This design was run with modified .lib files in place of the original ASAP7 PDK's. Gate delays, capacitances and power were changed (see the excerpt below), so these are not the results of the original ASAP7. The PDK's .lef, .gds and wire RC files are unchanged.

### config.mk
export PLATFORM = asap7
export DESIGN_NAME = mul_result_serializer
export DESIGN_NICKNAME = d
export VERILOG_FILES = /design/src/rtl/mul_result_serializer.sv
export SDC_FILE = /design/constraint.sdc
export NUM_CORES = 1
export LEC_CHECK = 0
export BC_NLDM_LIB_FILES = /design/modified/asap7sc7p5t_AO_RVT_FF_nldm_211120.lib /design/modified/asap7sc7p5t_INVBUF_RVT_FF_nldm_220122.lib /design/modified/asap7sc7p5t_OA_RVT_FF_nldm_211120.lib /design/modified/asap7sc7p5t_SIMPLE_RVT_FF_nldm_211120.lib /design/modified/asap7sc7p5t_SEQ_RVT_FF_nldm_220123.lib
export BUFFER_PORTS_ARGS = -buffer_cell BUFx2_ASAP7_75t_R
export CORE_MARGIN = 1
export CORE_UTILIZATION = 50
export CORNER = BC
export DETAILED_ROUTE_END_ITERATION = 6
export MAX_ROUTING_LAYER = M5
export PLACE_DENSITY = 0.7
export SYNTH_ARGS = -nofsm -noshare
export SYNTH_HDL_FRONTEND = slang
export SYNTH_SLANG_ARGS = --single-unit
### constraint.sdc
# times in ps, capacitances in fF
create_clock -name clk -period 920 [get_ports clk]
set_clock_uncertainty 15 [all_clocks]
set_input_delay 92 -clock clk [delete_from_list [all_inputs] [get_ports clk]]
set_output_delay 92 -clock clk [all_outputs]
set_load 3 [all_outputs]
### src/rtl/mul_result_serializer.sv
// mul_result_serializer: buffers 64-bit products and emits each as LO then HI word.
// Optional MUL_RESULT_OVF_EN adds in_signed/out_ovf per-entry overflow flag.
module mul_result_serializer #(
  parameter int DEPTH = 4,
  parameter int WW    = 32,
  parameter int PW    = 2 * WW
) (
  input  logic                     clk,
  input  logic                     rst,
  input  logic                     in_valid,
  output logic                     in_ready,
  input  logic [PW-1:0]            in_prod,
`ifdef MUL_RESULT_OVF_EN
  input  logic                     in_signed,
  output logic                     out_ovf,
`endif
  output logic                     out_valid,
  input  logic                     out_ready,
  output logic [WW-1:0]            out_word,
  output logic                     out_hi,
  output logic                     out_last,
  output logic [$clog2(DEPTH):0]   count
);
  localparam int AW = $clog2(DEPTH);
  localparam int CW = AW + 1;
  localparam logic [CW-1:0] FULL = CW'(DEPTH);
  typedef enum logic [1:0] {IDLE, LO, HI} state_t;
  state_t state_q, state_d;
  logic [PW-1:0] mem_q [DEPTH];
  logic [PW-1:0] head;
  logic [AW-1:0] wr_ptr_q, rd_ptr_q;
  logic [CW-1:0] count_q, count_d;
  logic push, pop;
`ifdef MUL_RESULT_OVF_EN
  logic ovf_q [DEPTH];
  logic ovf_d;
  assign ovf_d = in_signed ? (in_prod[PW-1:WW] != {WW{in_prod[WW-1]}}) : (in_prod[PW-1:WW] != '0);
  always_ff @(posedge clk)
    if (push) ovf_q[wr_ptr_q] <= ovf_d;
  assign out_ovf = out_valid && ovf_q[rd_ptr_q];
`endif
  assign in_ready = count_q != FULL;
  assign push     = in_valid && in_ready;
  assign pop      = (state_q == HI) && out_ready;
  assign count_d  = count_q + CW'(push) - CW'(pop);
  assign count    = count_q;
  assign head     = mem_q[rd_ptr_q];
  always_ff @(posedge clk)
    if (push) mem_q[wr_ptr_q] <= in_prod;
  always_ff @(posedge clk) begin
    if (rst) begin
      wr_ptr_q <= '0;
      rd_ptr_q <= '0;
      count_q  <= '0;
    end else begin
      count_q <= count_d;
      if (push) wr_ptr_q <= wr_ptr_q + AW'(1);
      if (pop) rd_ptr_q <= rd_ptr_q + AW'(1);
    end
  end
  always_ff @(posedge clk)
    state_q <= rst ? IDLE : state_d;
  // Entering LO on count_d lets a fresh push surface on the very next cycle.
  always_comb begin
    state_d = state_q;
    state_d = (state_q == IDLE) ? ((count_d != '0) ? LO : IDLE) :
              (state_q == LO)   ? (out_ready ? HI : LO) :
              (out_ready ? ((count_d != '0) ? LO : IDLE) : HI);
  end
  always_comb begin
    out_valid = state_q != IDLE;
    out_hi    = state_q == HI;
    out_last  = state_q == HI;
    out_word  = (state_q == LO) ? head[WW-1:0] : (state_q == HI) ? head[PW-1:WW] : '0;
  end
endmodule

### asap7_excerpts/config.mk
# Excerpt of asap7/config.mk
# A value set with ?= is a default, which the design's own settings replace.
export DONT_USE_CELLS          = *x1p*_ASAP7* *xp*_ASAP7*
export DONT_USE_CELLS          += SDF* ICG*
export MIN_ROUTING_LAYER       ?= M2
export MIN_CLK_ROUTING_LAYER   ?= M4
export MAX_ROUTING_LAYER       ?= M7
### asap7_excerpts/tech.lef
# Excerpt of asap7/lef/asap7_tech_1x_201209.lef
LAYER M1
  TYPE ROUTING ;
  DIRECTION VERTICAL ;
  PITCH 0.036 ;
  WIDTH 0.018 ;
END M1
LAYER M2
  TYPE ROUTING ;
  DIRECTION HORIZONTAL ;
  WIDTH 0.018 ;
  PITCH 0.045 0.036 ;
END M2
LAYER M3
  TYPE ROUTING ;
  DIRECTION VERTICAL ;
  PITCH 0.036 ;
  WIDTH 0.018 ;
END M3
LAYER M4
  TYPE ROUTING ;
  DIRECTION HORIZONTAL ;
  PITCH 0.048 ;
  WIDTH 0.024 ;
END M4
LAYER M5
  TYPE ROUTING ;
  DIRECTION VERTICAL ;
  PITCH 0.048 ;
  WIDTH 0.024 ;
END M5
LAYER M6
  TYPE ROUTING ;
  DIRECTION HORIZONTAL ;
  PITCH 0.064 ;
  WIDTH 0.032 ;
END M6
LAYER M7
  TYPE ROUTING ;
  DIRECTION VERTICAL ;
  PITCH 0.064 ;
  WIDTH 0.032 ;
  TYPE ROUTING ;
  DIRECTION VERTICAL ;
END M7
# Excerpt of asap7/lef/asap7sc7p5t_28_R_1x_220121a.lef
SITE asap7sc7p5t
  CLASS CORE ;
  SIZE 0.054 BY 0.270 ;
END asap7sc7p5t
### asap7_excerpts/setRC.tcl
# Excerpt of asap7/setRC.tcl
# Resistance in kohm and capacitance in fF, per um of wire. Final timing uses extracted values instead.
set_layer_rc -layer M2 -resistance 4.62311E-02 -capacitance 1.84542E-01
set_layer_rc -layer M3 -resistance 3.63251E-02 -capacitance 1.53955E-01
set_layer_rc -layer M4 -resistance 2.03083E-02 -capacitance 1.89434E-01
set_layer_rc -layer M5 -resistance 1.93005E-02 -capacitance 1.71593E-01
set_layer_rc -layer M6 -resistance 1.18619E-02 -capacitance 1.76146E-01
set_layer_rc -layer M7 -resistance 1.25311E-02 -capacitance 1.47030E-01
set_wire_rc -signal -resistance 3.23151E-02 -capacitance 1.73323E-01
set_wire_rc -clock -resistance 5.13971E-02 -capacitance 1.44549E-01
### asap7_excerpts/modified/cells.lib
/* modified .lib (not the original values) */
/* Excerpt of the modified library that the flow read. It holds, for a selection of cell families,
   the type with the most total area after synthesis (run 1). Some cells of the worst setup path
   after layout (run 1) are included. Some of that path's arcs have their delay table, with only the
   index points near the path's slews and loads. Further tables are examples, with their first few
   index points only. Units and nominal conditions, the same in each file, are given once. Other
   cells, attributes and tables are omitted. */
/* /design/modified/asap7sc7p5t_AO_RVT_FF_nldm_211120.lib (modified) */
library (asap7sc7p5t_AO_RVT_FF_nldm_211120) {
  delay_model : table_lookup;
  capacitive_load_unit (1,ff);
  leakage_power_unit : "1pW";
  time_unit : "1ps";
  voltage_unit : "1V";
  nom_voltage : 0.77;
  lu_table_template (delay_template_7x7_x1) {
    variable_1 : input_net_transition;
    variable_2 : total_output_net_capacitance;
  }
  power_lut_template (power_template_7x7_x1) {
    variable_1 : input_transition_time;
    variable_2 : total_output_net_capacitance;
  }
  cell (AO21x1_ASAP7_75t_R) {
    area : 0.08748;
    leakage_power () {
      value : 99.2383;
    }
    pin (Y) {
      direction : output;
      function : "(A1 * A2) + (B)";
      timing () {
        related_pin : "A1";
        timing_sense : positive_unate;
        timing_type : combinational;
        cell_rise (delay_template_7x7_x1) {
          index_1 ("5, 10, 20");
          index_2 ("0.72, 1.44, 2.88");
          values ( \
            "14.5205, 17.1992, 21.9972", \
            "15.5544, 18.2375, 23.0291", \
            "17.2662, 19.9984, 24.841" \
          );
        }
      }
      internal_power () {
        related_pin : "B";
        when : "(!A1 * !A2)";
        rise_power (power_template_7x7_x1) {
          index_1 ("5, 10, 20");
          index_2 ("0.72, 1.44");
          values ( \
            "0.151967, 0.159116", \
            "0.14467, 0.150553", \
            "0.140398, 0.14573" \
          );
        }
      }
    }
    pin (A1) {
      direction : input;
      capacitance : 0.719209;
    }
    pin (A2) {
      direction : input;
      capacitance : 0.735641;
    }
    pin (B) {
      direction : input;
      capacitance : 0.735977;
    }
  }
}
/* /design/modified/asap7sc7p5t_INVBUF_RVT_FF_nldm_220122.lib (modified) */
library (asap7sc7p5t_INVBUF_RVT_FF_nldm_211120) {
  lu_table_template (delay_template_7x7_x1) {
    variable_1 : input_net_transition;
    variable_2 : total_output_net_capacitance;
  }
  cell (BUFx2_ASAP7_75t_R) {
    area : 0.0729;
    leakage_power () {
      value : 96.5462;
    }
    pin (Y) {
      direction : output;
      function : "A";
      timing () {
        related_pin : "A";
        timing_sense : positive_unate;
        timing_type : combinational;
        cell_fall (delay_template_7x7_x1) {
          index_1 ("5, 10, 20");
          index_2 ("2.88, 5.76, 11.52");
          values ( \
            "18.1024, 22.5284, 30.5811", \
            "20.0043, 24.3963, 32.4466", \
            "23.6401, 28.0352, 36.0366" \
          );
        }
      }
    }
    pin (A) {
      direction : input;
      capacitance : 0.646287;
    }
  }
  cell (INVx1_ASAP7_75t_R) {
    area : 0.04374;
    leakage_power () {
      value : 35.5517;
    }
    pin (Y) {
      direction : output;
      function : "!A";
      timing () {
        related_pin : "A";
        timing_sense : negative_unate;
        timing_type : combinational;
        cell_rise (delay_template_7x7_x1) {
          index_1 ("5, 10");
          index_2 ("0.72, 1.44");
          values ( \
            "9.98724, 13.7847", \
            "12.8294, 17.0185" \
          );
        }
      }
    }
    pin (A) {
      direction : input;
      capacitance : 0.875156;
    }
  }
}
/* /design/modified/asap7sc7p5t_OA_RVT_FF_nldm_211120.lib (modified) */
library (asap7sc7p5t_OA_RVT_FF_nldm_211120) {
  lu_table_template (delay_template_7x7_x1) {
    variable_1 : input_net_transition;
    variable_2 : total_output_net_capacitance;
  }
  power_lut_template (power_template_7x7_x1) {
    variable_1 : input_transition_time;
    variable_2 : total_output_net_capacitance;
  }
  cell (OA211x2_ASAP7_75t_R) {
    area : 0.11664;
    leakage_power () {
      value : 162.608;
    }
    pin (Y) {
      direction : output;
      function : "(A1 * B * C) + (A2 * B * C)";
      timing () {
        related_pin : "A2";
        timing_sense : positive_unate;
        timing_type : combinational;
        cell_fall (delay_template_7x7_x1) {
          index_1 ("80, 160, 320");
          index_2 ("1.44, 2.88, 5.76");
          values ( \
            "78.9029, 84.5929, 93.8095", \
            "102.518, 108.733, 118.548", \
            "137.368, 144.246, 154.983" \
          );
        }
      }
      internal_power () {
        related_pin : "C";
        when : "(!A1 * A2 * B)";
        rise_power (power_template_7x7_x1) {
          index_1 ("5, 10, 20");
          index_2 ("1.44, 2.88, 5.76");
          values ( \
            "0.353132, 0.362363, 0.376572", \
            "0.349857, 0.358776, 0.373107", \
            "0.345792, 0.353327, 0.357722" \
          );
        }
      }
    }
    pin (A1) {
      direction : input;
      capacitance : 0.703516;
    }
    pin (A2) {
      direction : input;
      capacitance : 0.741545;
    }
    pin (B) {
      direction : input;
      capacitance : 0.568122;
    }
    pin (C) {
      direction : input;
      capacitance : 0.581439;
    }
  }
}
/* /design/modified/asap7sc7p5t_SIMPLE_RVT_FF_nldm_211120.lib (modified) */
library (asap7sc7p5t_SIMPLE_RVT_FF_nldm_250407) {
  lu_table_template (delay_template_7x7) {
    variable_1 : input_net_transition;
    variable_2 : total_output_net_capacitance;
  }
  cell (AND3x1_ASAP7_75t_R) {
    area : 0.08748;
    cell_leakage_power : 96.0786;
    leakage_power () {
      value : 96.0786;
    }
    pin (Y) {
      direction : output;
      function : "(A * B * C)";
      timing () {
        related_pin : "A";
        timing_sense : positive_unate;
        timing_type : combinational;
        cell_rise (delay_template_7x7) {
          index_1 ("5, 10, 20");
          index_2 ("0.72, 1.44");
          values ( \
            "22.7688, 26.4694", \
            "24.584, 28.264", \
            "28.1822, 31.8814" \
          );
        }
      }
    }
    pin (A) {
      direction : input;
      capacitance : 0.692521;
    }
    pin (B) {
      direction : input;
      capacitance : 0.649194;
    }
    pin (C) {
      direction : input;
      capacitance : 0.684142;
    }
  }
  cell (FAx1_ASAP7_75t_R) {
    area : 0.20412;
    cell_leakage_power : 210.874;
    leakage_power () {
      value : 210.874;
    }
    pin (CON) {
      direction : output;
      function : "(!A * !B) + (!A * !CI) + (!B * !CI)";
      timing () {
        related_pin : "A";
        timing_sense : negative_unate;
        timing_type : combinational;
        cell_rise (delay_template_7x7) {
          index_1 ("5, 10, 20");
          index_2 ("0.72, 1.44, 2.88");
          values ( \
            "16.2935, 20.6782, 29.3511", \
            "17.8645, 22.2639, 30.9626", \
            "20.7382, 25.1374, 33.8581" \
          );
        }
      }
    }
    pin (SN) {
      direction : output;
      function : "(A * B * !CI) + (A * !B * CI) + (!A * B * CI) + (!A * !B * !CI)";
    }
    pin (A) {
      direction : input;
      capacitance : 1.90025;
    }
    pin (B) {
      direction : input;
      capacitance : 2.08504;
    }
    pin (CI) {
      direction : input;
      capacitance : 1.5357;
    }
  }
  cell (NAND2x1_ASAP7_75t_R) {
    area : 0.08748;
    cell_leakage_power : 140.204;
    leakage_power () {
      value : 140.204;
    }
    pin (Y) {
      direction : output;
      function : "(!A) + (!B)";
      timing () {
        related_pin : "A";
        timing_sense : negative_unate;
        timing_type : combinational;
        cell_rise (delay_template_7x7) {
          index_1 ("5, 10, 20");
          index_2 ("0.72, 1.44");
          values ( \
            "11.6324, 14.6358", \
            "14.091, 17.1123", \
            "18.4414, 22.0363" \
          );
        }
      }
    }
    pin (A) {
      direction : input;
      capacitance : 0.938713;
    }
    pin (B) {
      direction : input;
      capacitance : 0.940078;
    }
  }
  cell (NOR2x1_ASAP7_75t_R) {
    area : 0.08748;
    cell_leakage_power : 55.9649;
    leakage_power () {
      value : 55.9649;
    }
    pin (Y) {
      direction : output;
      function : "(!A * !B)";
      timing () {
        related_pin : "A";
        timing_sense : negative_unate;
        timing_type : combinational;
        cell_rise (delay_template_7x7) {
          index_1 ("5, 10");
          index_2 ("0.72, 1.44, 2.88");
          values ( \
            "12.5619, 16.0593, 22.8999", \
            "14.8183, 18.4274, 25.3021" \
          );
        }
      }
    }
    pin (A) {
      direction : input;
      capacitance : 1.38359;
    }
    pin (B) {
      direction : input;
      capacitance : 1.40232;
    }
  }
  cell (OR2x2_ASAP7_75t_R) {
    area : 0.08748;
    cell_leakage_power : 201.85;
    leakage_power () {
      value : 201.85;
    }
    pin (Y) {
      direction : output;
      function : "(A) + (B)";
      timing () {
        related_pin : "B";
        timing_sense : positive_unate;
        timing_type : combinational;
        cell_fall (delay_template_7x7) {
          index_1 ("10, 20, 40");
          index_2 ("1.44, 2.88");
          values ( \
            "20.3731, 23.1924", \
            "23.8566, 26.6602", \
            "29.1592, 32.065" \
          );
        }
      }
    }
    pin (A) {
      direction : input;
      capacitance : 0.734872;
    }
    pin (B) {
      direction : input;
      capacitance : 0.732214;
    }
  }
  cell (XNOR2x2_ASAP7_75t_R) {
    area : 0.16038;
    cell_leakage_power : 171.345;
    leakage_power () {
      value : 171.345;
    }
    pin (Y) {
      direction : output;
      function : "(A * B) + (!A * !B)";
      timing () {
        related_pin : "A";
        timing_sense : non_unate;
        timing_type : combinational;
        cell_rise (delay_template_7x7) {
          index_1 ("5, 10, 20");
          index_2 ("1.44, 2.88");
          values ( \
            "24.4677, 27.1432", \
            "25.831, 28.5129", \
            "28.2172, 30.8957" \
          );
        }
      }
    }
    pin (A) {
      direction : input;
      capacitance : 1.23375;
    }
    pin (B) {
      direction : input;
      capacitance : 1.15635;
    }
  }
}
/* /design/modified/asap7sc7p5t_SEQ_RVT_FF_nldm_220123.lib (modified) */
library (asap7sc7p5t_SEQ_RVT_FF_nldm_220123) {
  lu_table_template (delay_template_7x7) {
    variable_1 : input_net_transition;
    variable_2 : total_output_net_capacitance;
  }
  power_lut_template (passive_power_template_7x1) {
    variable_1 : input_transition_time;
  }
  cell (DFFHQNx1_ASAP7_75t_R) {
    area : 0.2916;
    leakage_power () {
      value : 150.698;
    }
    pin (QN) {
      direction : output;
      function : "IQN";
    }
    pin (CLK) {
      direction : input;
      capacitance : 0.459369;
      internal_power () {
        when : "(!D * !QN)";
        fall_power (passive_power_template_7x1) {
          index_1 ("5, 10, 20");
          values ( \
            "0.934321, 0.926779, 0.920067" \
          );
        }
      }
    }
    pin (D) {
      direction : input;
      capacitance : 0.546788;
    }
    ff (IQN,IQNN) {
      clocked_on : "CLK";
      next_state : "!D";
    }
  }
  cell (DFFHQNx3_ASAP7_75t_R) {
    area : 0.32076;
    pin (QN) {
      direction : output;
      function : "IQN";
      timing () {
        related_pin : "CLK";
        timing_sense : non_unate;
        timing_type : rising_edge;
        cell_fall (delay_template_7x7) {
          index_1 ("10, 20");
          index_2 ("1.44, 2.88");
          values ( \
            "87.3702, 93.3644", \
            "92.4232, 98.4201" \
          );
        }
      }
    }
    pin (CLK) {
      direction : input;
      capacitance : 0.459513;
    }
    pin (D) {
      direction : input;
      capacitance : 0.547044;
    }
    ff (IQN,IQNN) {
      clocked_on : "CLK";
      next_state : "!D";
    }
  }
}
Results with the modified .lib:
# The excerpt's cells in the synthesized netlist (run 1)
[synth_cell_usage]
columns = ["lib_cell", "n", "total_area_um2"]
rows = [
  ["DFFHQNx1", 267, 77.857],
  ["AO21x1", 256, 22.395],
  ["OA211x2", 132, 15.396],
  ["NOR2x1", 134, 11.722],
  ["NAND2x1", 131, 11.460],
  ["INVx1", 137, 5.992],
  ["AND3x1", 67, 5.861],
  ["BUFx2", 68, 4.957],
  ["OR2x2", 33, 2.887],
  ["XNOR2x2", 4, 0.642],
  ["FAx1", 1, 0.204],
  ["types not in the excerpt (16)", 206, 23.080],
  ["all cells", 1436, 182.454],
]

# Worst setup path after layout (run 1), arc by arc
# With extracted wires. A load is pins plus wire; the timer also models wire resistance, so a delay can differ from the table's value at that load.
[layout_launch]
path_kind = "register to output"
launch_clk_at_ps = 90.1
[layout_path_arcs]
columns = ["lib_cell", "pins", "edges", "wire_delay_in_ps", "input_slew_ps", "load_fF", "arc_delay_ps"]
rows = [
  ["DFFHQNx3", "CLK -> QN", "rise -> fall", 0.0, 14.3, 0.92, 87.4],
  ["BUFx3", "A -> Y", "fall -> fall", 0.1, 31.8, 57.52, 55.8],
  ["BUFx6f", "A -> Y", "fall -> fall", 10.4, 135.7, 89.97, 50.7],
  ["OA211x2", "A2 -> Y", "fall -> fall", 81.6, 262.6, 1.12, 123.4],
  ["OA21x2", "A2 -> Y", "fall -> fall", 0.1, 30.7, 1.72, 47.0],
  ["OR2x2", "B -> Y", "fall -> fall", 0.3, 20.0, 0.66, 22.3],
  ["BUFx2", "A -> Y", "fall -> fall", 0.0, 7.1, 3.19, 19.2],
]
[layout_path_end]
arrival_time_ps = 588.8
required_ps = 813.0
setup_slack_ps = 224.2

Results with the modified .lib:
==> flow_summary.yaml, run 1 <==
status:
  status: "finished clean"
synthesis:
  synth-simple-area-share: 0.183
  synth_top_flop_cell: "DFFHQNx1"
  synthArstFlopShare: 0
  syn_nets: 1505
  post_synth_xor_area_fraction: 0.00352
  avgSynthCellArea_um2: 0.127
  synth-compound-area-share: 0.291
  synth_comb_area_leader: "compound AO/OA/AOI/OAI gates"
  synth_cells: 1436
  ys_top_cells_by_area: "DFFHQNx1, AO21x1, OA211x2, NOR2x1, NAND2x1"
  yosys.area.top_type_share: 0.427
  ys_warn_count: 1
  synth_seq_cells: 267
  synth_cell_types: 27
  synth_area_um2: 182
  seq_area_frac_synth: 0.427
  synth_fa_ha_area_frac: 0.00112
  yosys.area.top_type: "DFFHQNx1"
pwr:
  netSwitchingFraction: 0.276
  p_clk_frac: 0.147
  total_power_uw: 2460
  seqPwrFrac: 0.496
  p_int_uw: 1780
  switchingPower_uw: 677
  ir_drop_mv: 3.24
  power_density_mw_per_mm2: 12500
  power_frac_comb: 0.357
  leakagePower_uw: 0.145
floorplan:
  start_util: 0.506
  rows: 70
  die_y_um: 21.1
  die_w_um: 21.1
  ioPinCount: 107
  core_area_um2: 360
  dieArea_um2: 445
clock_tree:
  clock_latency_ps: 90
  clkTransAtPathRegs_ps: 15
  root_buffer: "BUFx4"
  clock_sinks: 267
  cts_tree: "built"
  cts_max_level: 1
  cts.repair.resized: 0
  numCtsBuffers: 28
  cts_buffer_depth: 3
cells_and_area:
  instances_no_fill: 1694
  fin_util: 0.544
  drive_above_1_share: 0.311
  final_common_cell: "DFFHQNx1"
  syn_to_final_growth_pct: 7.48
  fillers: 1910
  multi_input_area_um2: 87.3
  regArea_um2: 77.9
  final_nets: 1601
  n_antenna_cell: 0
  final_cell_mix: "DFFHQNx1, AO21x1, BUFx2"
grt:
  grt_max_degree: 109
  grt_util_m4: 0.0195
  grt_overflow: 0
  busiest_layer: "M2"
  grt.total_usage: 0.129
  m2_usage: 0.234
  grtUsagem3: 0.209
  grt_pass1_vias: 11287
  grt_pass1_wl_mm: 5.86
timing:
  rsz0062_at_grt: "false"
  fin_crit_sh: 0.756
  slew_violations: 0
  max_freq_ghz: 1.44
  setup_viol: 0
  setup_tns_ps: 0
  worstMarginPinSlew_ps: 271
  hold_viol: 0
  max_slew_margin: 0.154
  period_minus_slack_ps: 696
  setup_slack_ps: 224
detailed_routing:
  dr_total_vias: 12350
  ant_nets: 0
  wl_per_cell_um: 2.19
  drt_pass1_iterations: 4
  wl_m3_mm: 1.84
  vias_per_cell: 7.29
  drt-m2-wl_mm: 1.49
  drt_iter0_drc: 289
  m4WireLength_um: 280
  finalWirelength_mm: 3.71
  drc: 0
setup_path:
  start_kind: "flip-flop"
  reg2reg_depth: 5
  crit_path_max_fanout: 92
  crit_required_ps: 813
  cp.arrival_ps: 589
  endpoint_kind: "primary output"
  critPathKind: "flip-flop to primary output"
placement:
  place_hpwl_mm: 2.21
  globalplace.congestion: 0.573
  pre_cts_ws_ps: 383
  io_buffers: 106
  dp.cells: 1577
worst_hold_path:
  hp-class: "primary input to flip-flop"
  hold_depth: 3
run:
  cap_violations: 0
==> sequential cells by signal, summed over array words and instances, names as in the netlist, named ones only <==
register,count
state_q,2
rd_ptr_q,2
wr_ptr_q,2
mem_q,256
count,3
==> layer usage <==
metal  part of all wire  vias to the layer above
M1                    -                     4991
M7                    0                        -
M2                 0.40                     6692
M4                0.076                      101
M3                 0.50                      566
M5                0.028                        0
M6                    0                        0
==> power by group through the flow <==
stage,combinational [µW],sequential (µW),clock [µW]
floorplan,796,1230,0
global placement,859,1240,0
detailed placement,865,1240,0
CTS,877,1220,363
global route,915,1230,378
finish,877,1220,360
==> critical path, stage by stage (launching register included) <==
cell,delay (ps)
DFFHQNx3,87
BUFx3,56
BUFx6f,51
OA211x2,123
OA21x2,47
OR2x2,22
BUFx2,19
==> cells by family after synthesis <==
family	count (synthesis)
compound gates	526
simple gates	378
flops	267
buf+inv	260
xor+xnor	4
fa+ha+maj	1
==> final cells by class <==
type / count / share of cell area
Timing Repair Buffer: 188 / 0.0729
Inverter: 138 / 0.0311
Clock buffer: 39 / 0.0296
Tap cell: 140 / 0.0208
Sequential cell: 267 / 0.397
Clock inverter: 13 / 0.00305
Multi-Input combinational cell: 909 / 0.445
==> cells in the mapped netlist, types with 33 or more instances <==
cell type,instances
OA211x2,132
BUFx2,68
AOI21x1,66
OR2x2,33
AND3x1,67
AO21x1,256
OA21x2,69
DFFHQNx1,267
BUFx3,33
NOR2x1,134
NAND2x1,131
INVx1,137
==> per-stage QoR <==
stage	hold slack, ps	cell area (µm²)
floorplan	61.3	182
global placement	62.3	185
detailed placement	62.9	185
CTS	1.05	196
global route	6.23	196
finish	11.9	196
==> worst paths after layout <==
path	start	endpoint	slack [ps]
max	flip-flop	out_word[18]	224
min	in_prod[38]	mem_q[3][38]$_DFFE_PP_	12
max reg2reg	count[1]$_SDFF_PP0_	mem_q[1][48]$_DFFE_PP_	382
min reg2reg	mem_q[1][29]$_DFFE_PP_	mem_q[1][29]$_DFFE_PP_	63
==> timing repair <==
action	in CTS	in global routing
setup buffers	0	0
endpoints found under the hold margin	189	3
hold buffers	64	1
Power figures use the tool's default switching activity.
==> run 2, diff against run 1 <==
==> constraint.sdc (replaced) <==
# times in ps, capacitances in fF
create_clock -name clk -period 700 [get_ports clk]
set_clock_uncertainty 15 [all_clocks]
set_input_delay 70 -clock clk [delete_from_list [all_inputs] [get_ports clk]]
set_output_delay 70 -clock clk [all_outputs]
set_load 3 [all_outputs]
Results with the modified .lib:
==> run 2 against run 1 <==
Against the previous run:
- worst setup slack lost 150 ps
- hold slack lost 9.8 ps
- routed wire length grew 8.3%
- register-to-register slack lost 170 ps
- critical path depth shrank 1
- sequential power grew 32%
- via count grew 4.7%
- utilization grew 2.6 points
- critical endpoint is now out_word[13]
- largest cell class unchanged
- highest routed layer unchanged
==> flow_summary.yaml, run 2 (synthesis results as in run 1) <==
clock_tree:
  numCtsBuffers: 28
  clock_latency_ps: 96
  cts_buffer_depth: 3
  cts.repair.resized: 0
  clkTransAtPathRegs_ps: 15
  hold_buffers: 181
  root_buffer: "BUFx4"
  cts_tree: "built"
  postCtsSetupRepairBufs: 0
  clock_sinks: 267
  cts_max_level: 1
cells_and_area:
  drive_above_1_share: 0.365
  regArea_um2: 77.9
  fillers: 1948
  n_antenna_cell: 0
  regMostFlops: "mem_q"
  final_cell_mix: "BUFx2, DFFHQNx1, AO21x1"
  multi_input_area_um2: 87.3
  largest_reg_flops: 256
  final_common_cell: "BUFx2"
  final_nets: 1728
  syn_to_final_growth_pct: 12.7
setup_path:
  cp-endpoint: "out_word[13]"
  path_cells: "INVx3 -> OA211x2 -> OA21x2 -> OR2x2 -> BUFx2"
  reg2reg_depth: 5
  slowest_delay_ps: 150
  cp.arrival_ps: 543
  r2r-start: "wr_ptr_q[1]$_SDFFE_PP0P_"
  crit_path_max_fanout: 64
  endpoint_kind: "primary output"
  start_kind: "flip-flop"
  cpMaxStageDelayCell: "OA211x2"
  crit_required_ps: 615
  r2r-end: "mem_q[3][51]$_DFFE_PP_"
  critPathKind: "flip-flop to primary output"
  rrSetupSlack_ps: 212
timing:
  rsz0062_at_grt: "false"
  setup_tns_ps: 0
  max_slew_margin: 0.200
  setup_slack_ps: 72.0
  worstMarginPinSlew_ps: 256
  setup_viol: 0
  slew_violations: 0
  hold_viol: 0
  max_freq_ghz: 1.59
  fin_crit_sh: 0.897
  period_minus_slack_ps: 628
status:
  status: "finished clean"
floorplan:
  core_area_um2: 360
  dieArea_um2: 445
  ioPinCount: 107
  die_w_um: 21.1
  die_y_um: 21.1
  rows: 70
  start_util: 0.506
pwr:
  power_density_mw_per_mm2: 16000
  leakagePower_uw: 0.151
  ir_drop_mv: 3.56
  total_power_uw: 3280
grt:
  grt_pass1_wl_mm: 6.24
  grt.total_usage: 0.139
  grt_overflow: 0
  grt_pass1_vias: 12177
  grt_max_degree: 93
placement:
  pre_cts_ws_ps: 183
  place_hpwl_mm: 2.22
  io_buffers: 106
  globalplace.congestion: 0.581
detailed_routing:
  vias_per_cell: 7.11
  drt-m2-wl_mm: 1.51
  dr_total_vias: 12932
  drt_pass1_iterations: 4
  wl_m3_mm: 2.11
  finalWirelength_mm: 4.02
  wl_per_cell_um: 2.21
  drt_iter0_drc: 342
  ant_nets: 0
  drc: 0
  m4WireLength_um: 304
worst_hold_path:
  hold_depth: 4
  hp-class: "primary input to flip-flop"
run:
  cap_violations: 0
==> run 2: cell types whose count changed in the layout (fill, tap and decap cells not counted) <==
cell / before / now
INVx4: 0 / 1
BUFx8: 26 / 25
BUFx6f: 9 / 14
INVx2: 2 / 1
BUFx2: 178 / 304
INVx1: 147 / 141
==> run 2: area by class of cell <==
cell class	count	area share
flip-flops and latches	267	0.379
clock inverters	7	0.00177
repair buffers	315	0.115
multi-input cells	909	0.425
clock buffers	42	0.0306
well taps	140	0.0199
inverters	138	0.0296
==> run 2: worst min-delay path by stage <==
| stage | from | to |
|---|---|---|
| floorplan | in_prod[0] | mem_q[1][0]$_DFFE_PP_ |
| global placement | mem_q[1][46]$_DFFE_PP_ | mem_q[1][46]$_DFFE_PP_ |
| detailed placement | mem_q[1][38]$_DFFE_PP_ | mem_q[1][38]$_DFFE_PP_ |
| CTS | in_prod[26] | mem_q[2][26]$_DFFE_PP_ |
| global route | in_prod[45] | mem_q[2][45]$_DFFE_PP_ |
| finish | in_prod[45] | mem_q[2][45]$_DFFE_PP_ |
==> run 2: power breakdown <==
part / switching (µW) / total [µW] / internal (µW)
registers: 223 / 1610 / 1390
clock network: 195 / 496 / 301
logic: 487 / 1180 / 691
==> run 2: per-stage QoR <==
stage / instances / area, µm² / hold slack, ps / util
after global routing: 1818 / 206 / 0.0228 / 0.571
after global placement: 1577 / 185 / 62.5 / 0.513
after detailed placement: 1577 / 185 / 62.8 / 0.513
after CTS: 1807 / 205 / 0.0661 / 0.568
after floorplan: 1436 / 182 / 53.4 / -
final: 1818 / 206 / 2.06 / 0.571
==> run 2: critical path: cells and delay by family, from the launching register on <==
kind	cells	cell delay [ps]
buffers and inverters	2	122
and+or+nand+nor	1	23
DFF	1	86
AOI/OAI and AO/OA	2	192
==> run 2: routing by layer <==
layer,part of all wire,GRT usage,vias to the layer above
M1,-,-,5242
M2,0.38,0.232,7003
M3,0.53,0.244,592
M4,0.076,0.0211,95
M5,0.021,0.0171,0
M6,0,-,0
M7,0,-,-
